**src/rtl/ctrl_pkg.sv**
```systemverilog
// Shared types and constants for the multicycle RISC-V control path.
// Used by multicycle_controller and alu_decoder.
package ctrl_pkg;

   typedef enum logic [3:0] {
      StFetch    = 4'd0,
      StDecode   = 4'd1,
      StMemAdr   = 4'd2,
      StMemRead  = 4'd3,
      StMemWb    = 4'd4,
      StMemWrite = 4'd5,
      StExecR    = 4'd6,
      StExecI    = 4'd7,
      StAluWb    = 4'd8,
      StBranch   = 4'd9,
      StJal      = 4'd10
   } state_t;

   localparam logic [6:0] OP_LOAD   = 7'b0000011;
   localparam logic [6:0] OP_STORE  = 7'b0100011;
   localparam logic [6:0] OP_RTYPE  = 7'b0110011;
   localparam logic [6:0] OP_ITYPE  = 7'b0010011;
   localparam logic [6:0] OP_BRANCH = 7'b1100011;
   localparam logic [6:0] OP_JAL    = 7'b1101111;

   localparam logic [2:0] F3_BEQ = 3'b000;
   localparam logic [2:0] F3_BNE = 3'b001;

   localparam logic [2:0] ALU_ADD = 3'b000;
   localparam logic [2:0] ALU_SUB = 3'b001;
   localparam logic [2:0] ALU_AND = 3'b010;
   localparam logic [2:0] ALU_OR  = 3'b011;
   localparam logic [2:0] ALU_SLT = 3'b101;

   localparam logic [1:0] ALUOP_ADD   = 2'b00;
   localparam logic [1:0] ALUOP_SUB   = 2'b01;
   localparam logic [1:0] ALUOP_FUNCT = 2'b10;

   localparam logic [1:0] IMM_I = 2'b00;
   localparam logic [1:0] IMM_S = 2'b01;
   localparam logic [1:0] IMM_B = 2'b10;
   localparam logic [1:0] IMM_J = 2'b11;

   localparam logic [1:0] SRCA_PC    = 2'b00;
   localparam logic [1:0] SRCA_OLDPC = 2'b01;
   localparam logic [1:0] SRCA_RD1   = 2'b10;

   localparam logic [1:0] SRCB_RD2  = 2'b00;
   localparam logic [1:0] SRCB_IMM  = 2'b01;
   localparam logic [1:0] SRCB_FOUR = 2'b10;

   localparam logic [1:0] RES_ALUOUT    = 2'b00;
   localparam logic [1:0] RES_DATA      = 2'b01;
   localparam logic [1:0] RES_ALURESULT = 2'b10;

   function automatic logic [1:0] imm_src_of(input logic [6:0] op);
      logic [1:0] imm;
      imm = IMM_I;
      case (op)
         OP_STORE:  imm = IMM_S;
         OP_BRANCH: imm = IMM_B;
         OP_JAL:    imm = IMM_J;
         default:   imm = IMM_I;
      endcase
      return imm;
   endfunction

endpackage

```
**src/rtl/alu_decoder.sv**
```systemverilog
// Maps the FSM's ALUOp plus instruction fields onto the ALU operation code.
module alu_decoder
   import ctrl_pkg::*;
(
   input  logic [1:0] alu_op,
   input  logic [2:0] funct3,
   input  logic       op5,
   input  logic       funct7b5,
   output logic [2:0] alu_control
);

   always_comb begin
      alu_control = ALU_ADD;
      case (alu_op)
         ALUOP_ADD: alu_control = ALU_ADD;
         ALUOP_SUB: alu_control = ALU_SUB;
         ALUOP_FUNCT: begin
            case (funct3)
               // Only register-register ops honour funct7b5; addi must stay an add.
               3'b000:  alu_control = (op5 & funct7b5) ? ALU_SUB : ALU_ADD;
               3'b010:  alu_control = ALU_SLT;
               3'b110:  alu_control = ALU_OR;
               3'b111:  alu_control = ALU_AND;
               default: alu_control = ALU_ADD;
            endcase
         end
         default:   alu_control = ALU_ADD;
      endcase
   end

endmodule

```
**src/rtl/multicycle_controller.sv**
```systemverilog
// Fetch/decode/execute/memory/writeback control FSM for the multicycle RISC-V core.
// Define CTRL_BNE_EN to also accept bne (funct3=001) as a branch.
module multicycle_controller
   import ctrl_pkg::*;
#(
   parameter state_t RESET_STATE = StFetch
) (
   input  logic       clk,
   input  logic       reset_n,
   input  logic [6:0] op,
   input  logic [2:0] funct3,
   input  logic       funct7b5,
   input  logic       Zero,
   input  logic       MemReady,
   output logic       PCWrite,
   output logic       AdrSrc,
   output logic       MemWrite,
   output logic       IRWrite,
   output logic [1:0] ResultSrc,
   output logic [1:0] ALUSrcA,
   output logic [1:0] ALUSrcB,
   output logic [1:0] ImmSrc,
   output logic       RegWrite,
   output logic [2:0] ALUControl,
   output logic       IllegalOp
);

   state_t     state_q, state_d;
   state_t     cur_state;
   logic [1:0] alu_op;
   logic       pc_update;
   logic       branch;
   logic       taken;

   always_ff @(posedge clk) begin
      if (!reset_n) begin
         state_q <= RESET_STATE;
      end else begin
         state_q <= state_d;
      end
   end

`ifdef CTRL_BNE_EN
   assign taken = funct3[0] ? ~Zero : Zero;
`else
   assign taken = Zero;
`endif

   always_comb begin
      state_d   = StFetch;
      pc_update = 1'b0;
      branch    = 1'b0;
      alu_op    = ALUOP_ADD;
      AdrSrc    = 1'b0;
      MemWrite  = 1'b0;
      IRWrite   = 1'b0;
      ResultSrc = RES_ALUOUT;
      ALUSrcA   = SRCA_PC;
      ALUSrcB   = SRCB_RD2;
      RegWrite  = 1'b0;
      IllegalOp = 1'b0;
      // During reset the outputs follow FETCH regardless of the stale state.
      cur_state = reset_n ? state_q : StFetch;

      case (cur_state)
         StFetch: begin
            ALUSrcB   = SRCB_FOUR;
            ResultSrc = RES_ALURESULT;
            IRWrite   = MemReady;
            pc_update = MemReady;
            state_d   = MemReady ? StDecode : StFetch;
         end
         StDecode: begin
            ALUSrcA = SRCA_OLDPC;
            ALUSrcB = SRCB_IMM;
            case (op)
               OP_LOAD, OP_STORE: state_d = StMemAdr;
               OP_RTYPE:          state_d = StExecR;
               OP_ITYPE:          state_d = StExecI;
               OP_JAL:            state_d = StJal;
               OP_BRANCH: begin
`ifdef CTRL_BNE_EN
                  if (funct3 == F3_BEQ || funct3 == F3_BNE) begin
`else
                  if (funct3 == F3_BEQ) begin
`endif
                     state_d = StBranch;
                  end else begin
                     state_d   = StFetch;
                     IllegalOp = 1'b1;
                  end
               end
               default: begin
                  state_d   = StFetch;
                  IllegalOp = 1'b1;
               end
            endcase
         end
         StMemAdr: begin
            ALUSrcA = SRCA_RD1;
            ALUSrcB = SRCB_IMM;
            state_d = op[5] ? StMemWrite : StMemRead;
         end
         StMemRead: begin
            AdrSrc  = 1'b1;
            state_d = MemReady ? StMemWb : StMemRead;
         end
         StMemWb: begin
            ResultSrc = RES_DATA;
            RegWrite  = 1'b1;
            state_d   = StFetch;
         end
         StMemWrite: begin
            AdrSrc   = 1'b1;
            MemWrite = 1'b1;
            state_d  = MemReady ? StFetch : StMemWrite;
         end
         StExecR: begin
            ALUSrcA = SRCA_RD1;
            ALUSrcB = SRCB_RD2;
            alu_op  = ALUOP_FUNCT;
            state_d = StAluWb;
         end
         StExecI: begin
            ALUSrcA = SRCA_RD1;
            ALUSrcB = SRCB_IMM;
            alu_op  = ALUOP_FUNCT;
            state_d = StAluWb;
         end
         StAluWb: begin
            RegWrite = 1'b1;
            state_d  = StFetch;
         end
         StBranch: begin
            ALUSrcA = SRCA_RD1;
            ALUSrcB = SRCB_RD2;
            alu_op  = ALUOP_SUB;
            branch  = 1'b1;
            state_d = StFetch;
         end
         StJal: begin
            ALUSrcA   = SRCA_OLDPC;
            ALUSrcB   = SRCB_FOUR;
            pc_update = 1'b1;
            state_d   = StAluWb;
         end
         default: state_d = StFetch;
      endcase

      PCWrite = pc_update | (branch & taken);

      if (!reset_n) begin
         PCWrite   = 1'b0;
         IRWrite   = 1'b0;
         MemWrite  = 1'b0;
         RegWrite  = 1'b0;
         IllegalOp = 1'b0;
      end
   end

   assign ImmSrc = imm_src_of(op);

   alu_decoder u_alu_decoder (
      .alu_op      (alu_op),
      .funct3      (funct3),
      .op5         (op[5]),
      .funct7b5    (funct7b5),
      .alu_control (ALUControl)
   );

endmodule

```
**config.mk**
```make
export PLATFORM = ihp-sg13g2
export DESIGN_NAME = multicycle_controller
export DESIGN_NICKNAME = d
export VERILOG_FILES = /design/src/rtl/ctrl_pkg.sv /design/src/rtl/alu_decoder.sv /design/src/rtl/multicycle_controller.sv
export SDC_FILE = /design/constraint.sdc
export NUM_CORES = 1
export LEC_CHECK = 0
export BUFFER_PORTS_ARGS = -buffer_cell sg13g2_buf_2
export CAP_MARGIN = 20
export CELL_PAD_IN_SITES_DETAIL_PLACEMENT = 1
export CELL_PAD_IN_SITES_GLOBAL_PLACEMENT = 1
export CORE_AREA = 18 18 81 84
export DETAILED_ROUTE_END_ITERATION = 8
export DIE_AREA = 0 0 99 102
export PLACE_DENSITY_LB_ADDON = 0.1
export SLEW_MARGIN = 15
export SYNTH_ARGS = -nofsm -noshare
export SYNTH_HDL_FRONTEND = slang
export SYNTH_HIERARCHICAL = 1
export SYNTH_SLANG_ARGS = --single-unit
```
**constraint.sdc**
```tcl
create_clock -name clk -period 1.2 [get_ports clk]
set_input_delay 0.24 -clock clk [delete_from_list [all_inputs] [get_ports clk]]
set_output_delay 0.24 -clock clk [all_outputs]
set_load 0.1 [all_outputs]
```
==> results.cfg, run 1 <==
[clock_tree]
numCtsBuffers = 3
cts-root-buf = buf_2
cts_sinks = 4
cts_hold_buf = 0
insertion_delay_ps = 150
cts.reportedPaths.clkPinSlew_ps = 40
htreeDepth = 1
cts_tree = done
clock_path_buffers = 2

[critical_path]
cp.arrival_ps = 1020
timing.critical_path.buf_inv = 2
critical_path_required_ps = 960
ff2ff_setup_slack_ps = 20
crit_fanout = 6
crit_path_end_kind = primary output
critical_path.top_delay_family = simple AND/OR/NAND/NOR gates
startpoint_type = flop
worstSetupPathType = reg2out
critPathMaxStageDelay_ps = 230
path_depth = 6
reg2reg_depth = 7
crit_chain = nor2b_2 > and3_1 > or2_1 > a221oi_1 > buf_2 > buf_16
slowest_stage = dfrbpq_2

[cells_and_area]
regMostFlops = state_q
final_area_sq_um = 2470
reg.largest.list = state_q (4)
utilization = 0.615
drive_above_1_share = 0.460
n_antenna_cell = 0
nNetsFinal = 192
largest_register_ffs = 4
fin_cells = 176
area_growth_pct = 109

[pwr]
power.density_nw_per_um2 = 198
p_seq_frac = 0.381
pwr-share-comb = 0.412
ir_worst_vdd_mv = 1.86
clkPwrFrac = 0.207
switching_share = 0.311
p_int_w = 0.000336
power.leakage_nw = 107
netSwitchingPower_w = 0.000152

[status]
status = complete, but fails checks
violations = setup timing

[placed_design]
dp_cells = 159
port_buffers = 31
dpl_cell_area_sq_um = 2210
gp_congestion = 0.534
post-dp-hpwl_microns = 3350

[routing]
routed_wl_microns = 4130
route.metal4.wl_microns = 76
ant_nets = 0
num_vias = 939
route.detailed.drc = 0
metal2Wirelength_microns = 2430
dr.pass1.iters = 4
wl_metal3_microns = 1620
drtIter0Drc = 58
via_per_inst = 5.34
post_drt_wl_per_cell_microns = 23.4

[global_routing]
grt_pass1_wl_microns = 6410
grt_overflow = 0
grt_antenna_before_repair = 0
grt_pass1_vias = 989
grt_start_max_net_pins = 9
grt.total_usage = 0.0573

[timing]
drv_slew = 0
whs_ps = 359
finalSetupTns_ps = -278
relSlewSlack = 0.909
fanout_violations = 0
finalCritPeriodShare = 1.05
max_slew.worst_pin.slew_ps = 229
setup_viol = 9
clock_skew_ps = 7.49
fmax_ghz = 0.794
rsz0062_at_grt = yes
fin_ws_ps = -59.0
fin_crit_ps = 1260
hold_viol = 0

[floorplanning]
core_area_sq_um = 4010
die_y_microns = 102
ios = 32
fp.dieW_microns = 99
start_util = 0.295
taps = 0
row_count = 17
dieArea_sq_um = 10100

[synth]
syn_area_sq_um = 1180
ys.flop_type = dfrbpq_1
synth_area_per_cell_sq_um = 11.6
ys_types = 29
synthCells = 102
ys_seq_elements = 4
ys.warnings.count = 4
ys_seq_area_frac = 0.166

[job]
drv_cap = 0

[min_path]
hold_depth = 3
hold_class = in2reg
-- layer usage --
metal | vias to the layer above | part of all wire | GRT usage
Metal5 | - | 0 | 0
Metal4 | 0 | 0.018 | 0
Metal3 | 15 | 0.39 | 0.0773
Metal2 | 422 | 0.59 | 0.160
Metal1 | 502 | - | -
-- placed cells by master (no fill, tap or decap) --
cell type	n
nor3_2	4
nor2_1	4
a21o_1	3
inv_1	3
nor2_2	10
xnor2_1	3
a221oi_1	3
a21oi_1	4
nor2b_2	3
buf_1	32
nand2_1	5
and2_1	1
inv_8	1
o21ai_1	9
buf_16	14
nand2b_1	5
nor3_1	1
and2_2	3
dfrbpq_2	4
inv_2	2
nand3_1	3
or2_1	2
nand3b_1	5
buf_4	2
inv_4	1
nor4_2	2
nand2_2	5
buf_8	5
a22oi_1	2
and3_1	1
tiehi	4
buf_2	22
a21oi_2	2
nand4_1	2
nor2b_1	2
and4_2	1
mux2_1	1
-- kinds of logic (layout without fill, tap and decap cells) --
logic type,count (synthesis),after routing,share of synthesized area
other,1,4,0.00614
DFF,4,4,0.166
buffers and inverters,11,82,0.118
and+or+nand+nor,59,59,0.456
xor gates and xnor gates,3,3,0.0368
muxes,1,1,0.0153
AOI/OAI and AO/OA,23,23,0.202
-- power groups by stage --
stage	clock [W]	combinational [W]	sequential (W)
global route	0.000118	0.000214	0.000185
CTS	0.000103	0.000190	0.000184
finish	0.000101	0.000201	0.000186
global placement	0	0.000177	0.000186
floorplan	0	0.0000922	0.000186
detailed placement	0	0.000182	0.000186
-- what timing repair did --
item,in CTS,in global routing
pin swaps,12,14
setup buffers,9,5
gates resized for setup,13,14
setup endpoints to repair,16,18
-- metrics by stage --
step | setup slack [ps] | power [W]
final | -59.0 | 0.000488
after global routing | -137 | 0.000518
after CTS | -74.5 | 0.000478
after detailed placement | -66.3 | 0.000368
after global placement | 31.4 | 0.000363
after floorplan | -517 | 0.000278
-- final timing paths --
check | end | from
setup reg to reg | state_q[2] | state_q[0]
hold / removal | state_q[2] | MemReady
setup / recovery | ALUControl[0] | state_q[1]
hold reg to reg | state_q[0] | state_q[1]
-- worst min-delay path: stages --
cell	delay (ps)
buf_2	80
a21oi_1	70
o21ai_1	60
-- cells in the mapped netlist, types with 2 or more instances --
| master | instances | area share |
|---|---|---|
| nor2_1 | 12 | 0.074 |
| nand2_1 | 10 | 0.061 |
| o21ai_1 | 9 | 0.069 |
| a21oi_1 | 6 | 0.046 |
| nand2b_1 | 5 | 0.038 |
| nand3b_1 | 5 | 0.054 |
| nor3_1 | 5 | 0.038 |
| and2_1 | 4 | 0.031 |
| dfrbpq_1 | 4 | 0.17 |
| inv_1 | 4 | 0.018 |
| nor2b_1 | 4 | 0.031 |
| a21o_1 | 3 | 0.032 |
| a221oi_1 | 3 | 0.037 |
| buf_8 | 3 | 0.060 |
| nand3_1 | 3 | 0.023 |
| xnor2_1 | 3 | 0.037 |
| a22oi_1 | 2 | 0.018 |
| inv_2 | 2 | 0.012 |
| nand4_1 | 2 | 0.018 |
| nor2_2 | 2 | 0.018 |
| nor4_1 | 2 | 0.018 |
| or2_1 | 2 | 0.015 |
-- layout make-up --
cell class | instances | area [sq um]
clock buffers | 4 | 34.5
fillers | 273 | 1540
inverters | 7 | 59.9
flip-flops and latches | 4 | 203
repair buffers | 71 | 1180
multi-input cells | 86 | 962
tie cells | 4 | 29.0
No activity file was read; power rests on OpenSTA's default activity.
==> inputs of run 2 (changes only) <==
--- a/config.mk
+++ b/config.mk
@@ -13,6 +13,7 @@
 export DETAILED_ROUTE_END_ITERATION = 8
 export DIE_AREA = 0 0 99 102
 export PLACE_DENSITY_LB_ADDON = 0.1
+export REMOVE_ABC_BUFFERS = 1
 export SLEW_MARGIN = 15
 export SYNTH_ARGS = -nofsm -noshare
 export SYNTH_HDL_FRONTEND = slang
==> run 2 against run 1 <==
Against the previous run:
- the flow still finishes with violations (setup timing)
- sequential share of layout area rose by 0.31 points
- highest routed layer unchanged
- sequential power barely moved
- clock power decreased by 21%
- largest cell class unchanged
- register-to-register slack improved by 20 ps
==> results.cfg, run 2 (synthesis results as in run 1) <==
[status]
violations = setup timing
status = complete, but fails checks

[critical_path]
ff2ff_setup_slack_ps = 40
crit_path_end_kind = primary output
startpoint_type = flop
reg2reg_depth = 7
cp.arrival_ps = 1000
worstSetupPathType = reg2out
crit_fanout = 4
critical_path_required_ps = 960

[routing]
route.metal4.wl_microns = 24
routed_wl_microns = 3950
metal2Wirelength_microns = 2320
num_vias = 939
route.detailed.drc = 0
wl_metal3_microns = 1600
drtIter0Drc = 69
dr.pass1.iters = 4
via_per_inst = 5.28
post_drt_wl_per_cell_microns = 22.2
ant_nets = 0

[cells_and_area]
largest_register_ffs = 4
area_growth_pct = 101
mostFrequentLayoutCell = buf_1
final_area_sq_um = 2380
drive_above_1_share = 0.444
reg.largest.list = state_q (4)
utilization = 0.593
final_cell_mix = buf_1 (31), buf_2 (27), buf_16 (12)
n_antenna_cell = 0
fin_cells = 178
regMostFlops = state_q
nNetsFinal = 195

[clock_tree]
htreeDepth = 1
insertion_delay_ps = 130
numCtsBuffers = 3
cts_tree = done
cts_sinks = 4
cts.reportedPaths.clkPinSlew_ps = 30
cts-root-buf = buf_2
clock_path_buffers = 2

[global_routing]
grt_pass1_vias = 1012
grt_start_max_net_pins = 9
grt_antenna_before_repair = 0
grt_pass1_wl_microns = 6320
grt_overflow = 0
grt.total_usage = 0.0545

[job]
drv_cap = 0

[floorplanning]
row_count = 17
fp.dieW_microns = 99
core_area_sq_um = 4010
ios = 32
die_y_microns = 102
taps = 0
dieArea_sq_um = 10100
start_util = 0.295

[placed_design]
port_buffers = 31
gp_congestion = 0.525
dp_slack_ps = -61.8
post-dp-hpwl_microns = 3200
dpl_cell_area_sq_um = 2100
dp_cells = 164

[timing]
hold_viol = 0
fin_ws_ps = -41.2
finalCritPeriodShare = 1.03
fanout_violations = 0
rsz0062_at_grt = yes
fmax_ghz = 0.806
drv_slew = 0
clock_skew_ps = 0.740
setup_viol = 4
relSlewSlack = 0.914
max_slew.worst_pin.slew_ps = 216
fin_crit_ps = 1240

[min_path]
hold_class = in2reg
hold_depth = 3

[pwr]
power.density_nw_per_um2 = 194
power_w = 0.000461
ir_worst_vdd_mv = 1.69
power.leakage_nw = 109
[run 2: where the power goes]
| part | switching (W) | internal (W) |
|---|---|---|
| registers | 0.00000172 | 0.000184 |
| clock network | 0.0000315 | 0.0000487 |
| logic | 0.000105 | 0.0000896 |
| total | 0.000138 | 0.000323 |
[run 2: layout make-up]
type / instances / area [sq um]
fillers: 292 / 1630
repair buffers: 74 / 1120
multi-input cells: 86 / 933
flip-flops and latches: 4 / 203
inverters: 7 / 59.9
tie cells: 4 / 29.0
clock buffers: 3 / 27.2
[run 2: worst paths after layout]
kind                            startpoint       endpoint
worst max-delay path            state_q[2]  ALUControl[0]
worst min-delay path              MemReady     state_q[2]
worst max register to register  state_q[0]     state_q[2]
worst min register to register  state_q[1]     state_q[2]
[run 2: timing repair]
item                                    4_1_cts  5_1_grt
resized for setup                            21       19
endpoints found under the setup margin       15       17
setup buffers                                 4        7
pin swaps                                     7       14
hold buffers                                  0        0
endpoints found under the hold margin         0        0
[run 2: worst max-delay path, stage by stage (launching register included)]
cell      delay [ps]
dfrbpq_2         210
nor2_1            70
and3_1           110
or2_1            110
a221oi_1         140
buf_2            120
buf_16            90
[run 2: per-layer routing]
layer | vias to the layer above | GRT usage | share of wire
Metal1 | 506 | - | -
Metal2 | 431 | 0.146 | 0.59
Metal3 | 2 | 0.0788 | 0.41
Metal4 | 0 | 0 | 0.0061
Metal5 | - | 0 | 0
[run 2: per-stage QoR]
stage | setup TNS [ps] | hold slack [ps]
after floorplan | -4890 | 353
after CTS | -152 | 358
after global placement | -8.01 | 450
after detailed placement | -152 | 446
final | -79.3 | 370
after global routing | -851 | 375
==> inputs of run 3 (changes only) <==
--- a/config.mk
+++ b/config.mk
@@ -14,6 +14,7 @@
 export DIE_AREA = 0 0 99 102
 export PLACE_DENSITY_LB_ADDON = 0.1
 export REMOVE_ABC_BUFFERS = 1
+export SETUP_SLACK_MARGIN = 0.4
 export SLEW_MARGIN = 15
 export SYNTH_ARGS = -nofsm -noshare
 export SYNTH_HDL_FRONTEND = slang
==> run 3 against run 2 <==
Against the previous run:
- the flow still finishes with violations (setup timing)
- wire length up 56%
- first-iteration DRC count up 61%
- die area is the same
- combinational power grew 30%
- cell count up 15%
- clock skew about the same
- critical endpoint is now PCWrite
- largest power group unchanged
==> results.cfg, run 3 (synthesis results as in run 1) <==
[status]
status = complete, but fails checks
violations = setup timing

[routing]
num_vias = 1216
route.detailed.drc = 0
dr.pass1.iters = 4
ant_nets = 0
routed_wl_microns = 6150
wl_metal3_microns = 2340
drtIter0Drc = 111
via_per_inst = 5.93
route.metal4.wl_microns = 468
post_drt_wl_per_cell_microns = 30.0
metal2Wirelength_microns = 3350

[critical_path]
timing.critical_path.buf_inv = 1
crit_start = state_q[3]
crit_chain = nor2_1 > nand3b_1 > o21ai_1 > and2_2 > buf_16
crit_fanout = 5
path_depth = 5
critical_path_required_ps = 960
startpoint_type = flop
r2r-end = state_q[2]
cp.arrival_ps = 1040
critical_path.top_delay_family = simple AND/OR/NAND/NOR gates
crit_end = PCWrite
critPathMaxStageDelay_ps = 230
reg2reg_depth = 7
crit_path_end_kind = primary output
worstSetupPathType = reg2out
ff2ff_setup_slack_ps = 30
slowest_stage = dfrbpq_2
reg2reg_from = state_q[0]

[cells_and_area]
multi_input_area_sq_um = 956
mostFrequentLayoutCell = buf_2
n_fill_cell = 272
n_antenna_cell = 0
reg.largest.list = state_q (4)
drive_above_1_share = 0.507
area_growth_pct = 140
largest_register_ffs = 4
fin_cells = 205
nNetsFinal = 222
regMostFlops = state_q
seqCellArea_sq_um = 203
final_cell_mix = buf_2 (42), buf_1 (36), buf_16 (15)

[placed_design]
dp_slack_ps = -61.8
port_buffers = 31
post-dp-hpwl_microns = 3200
gp_congestion = 0.525
dp_cells = 164

[timing]
finalCritPeriodShare = 1.07
fin_crit_ps = 1280
fin_ws_ps = -81.8
rsz0062_at_grt = yes
relSlewSlack = 0.930
drv_slew = 0
max_slew.worst_pin.slew_ps = 176
setup_viol = 11
whs_ps = 365
fanout_violations = 0
finalSetupTns_ps = -472
hold_viol = 0
fmax_ghz = 0.780
clock_skew_ps = 0.803

[floorplanning]
core_area_sq_um = 4010
start_util = 0.295
die_y_microns = 102
ios = 32
taps = 0
dieArea_sq_um = 10100
fp.dieW_microns = 99
row_count = 17

[clock_tree]
htreeDepth = 1
cts_tree = done
numCtsBuffers = 3
cts_sinks = 4
insertion_delay_ps = 130
cts_hold_buf = 0
cts.reportedPaths.clkPinSlew_ps = 30
cts-root-buf = buf_2
clock_path_buffers = 2

[global_routing]
grt_pass1_vias = 1188
grt_pass1_wl_microns = 8080
grt.total_usage = 0.0712
grt_start_max_net_pins = 9
grt_antenna_before_repair = 0
grt_overflow = 0

[min_path]
hold_depth = 3
hold_class = in2reg

[pwr]
power_w = 0.000520
ir_worst_vdd_mv = 2.66
power.density_nw_per_um2 = 183
power.leakage_nw = 85.8

[job]
drv_cap = 0
run 3: cell count changes in the layout (fill, tap and decap cells not counted), sizes merged:
| cell | change |
|---|---|
| buf | +27 |
run 3: cell type report:
cell class / instances / share of cell area
Sequential cell: 4 / 0.0716
Clock buffer: 3 / 0.00958
Inverter: 7 / 0.0275
Timing Repair Buffer: 101 / 0.544
Multi-Input combinational cell: 86 / 0.337
Tie cell: 4 / 0.0102
run 3: worst min path at each step:
stage	startpoint	to	slack (ps)
final	MemReady	state_q[2]	370
after global routing	MemReady	state_q[2]	400
after CTS	MemReady	state_q[2]	360
after detailed placement	state_q[1]	state_q[2]	450
after global placement	state_q[1]	state_q[2]	450
after floorplan	reset_n	state_q[0]	350
run 3: metal layers:
metal | vias up | share of wire | track usage
Metal4 | 0 | 0.076 | 0
Metal2 | 590 | 0.54 | 0.200
Metal1 | 559 | - | -
Metal3 | 67 | 0.38 | 0.0955
Metal5 | - | 0 | 0
run 3: stage by stage:
step	instance area, sq um	utilization
floorplan	1120	-
global placement	2100	0.524
detailed placement	2100	0.524
CTS	2650	0.661
global route	2840	0.708
finish	2840	0.708
run 3: worst reg2reg max path, stage delays in order (launching register included):
cell and delay, ps:
dfrbpq_2 200, nor2b_2 140, buf_2 120, buf_8 80, and4_2 180, nand4_1 120
a21o_1 150, o21ai_1 50
run 3: power by group:
group          total (W)  internal (W)  switching (W)
clock network  0.0000812     0.0000487      0.0000325
registers       0.000186      0.000184     0.00000187
logic           0.000253      0.000126       0.000127
run 3: timing repair:
action | 4_1_cts | 5_1_grt
gates cloned | 0 | 0
endpoints found under the setup margin | 21 | 21
setup buffers | 28 | 10
pin swaps | 22 | 13
resized for setup | 54 | 26
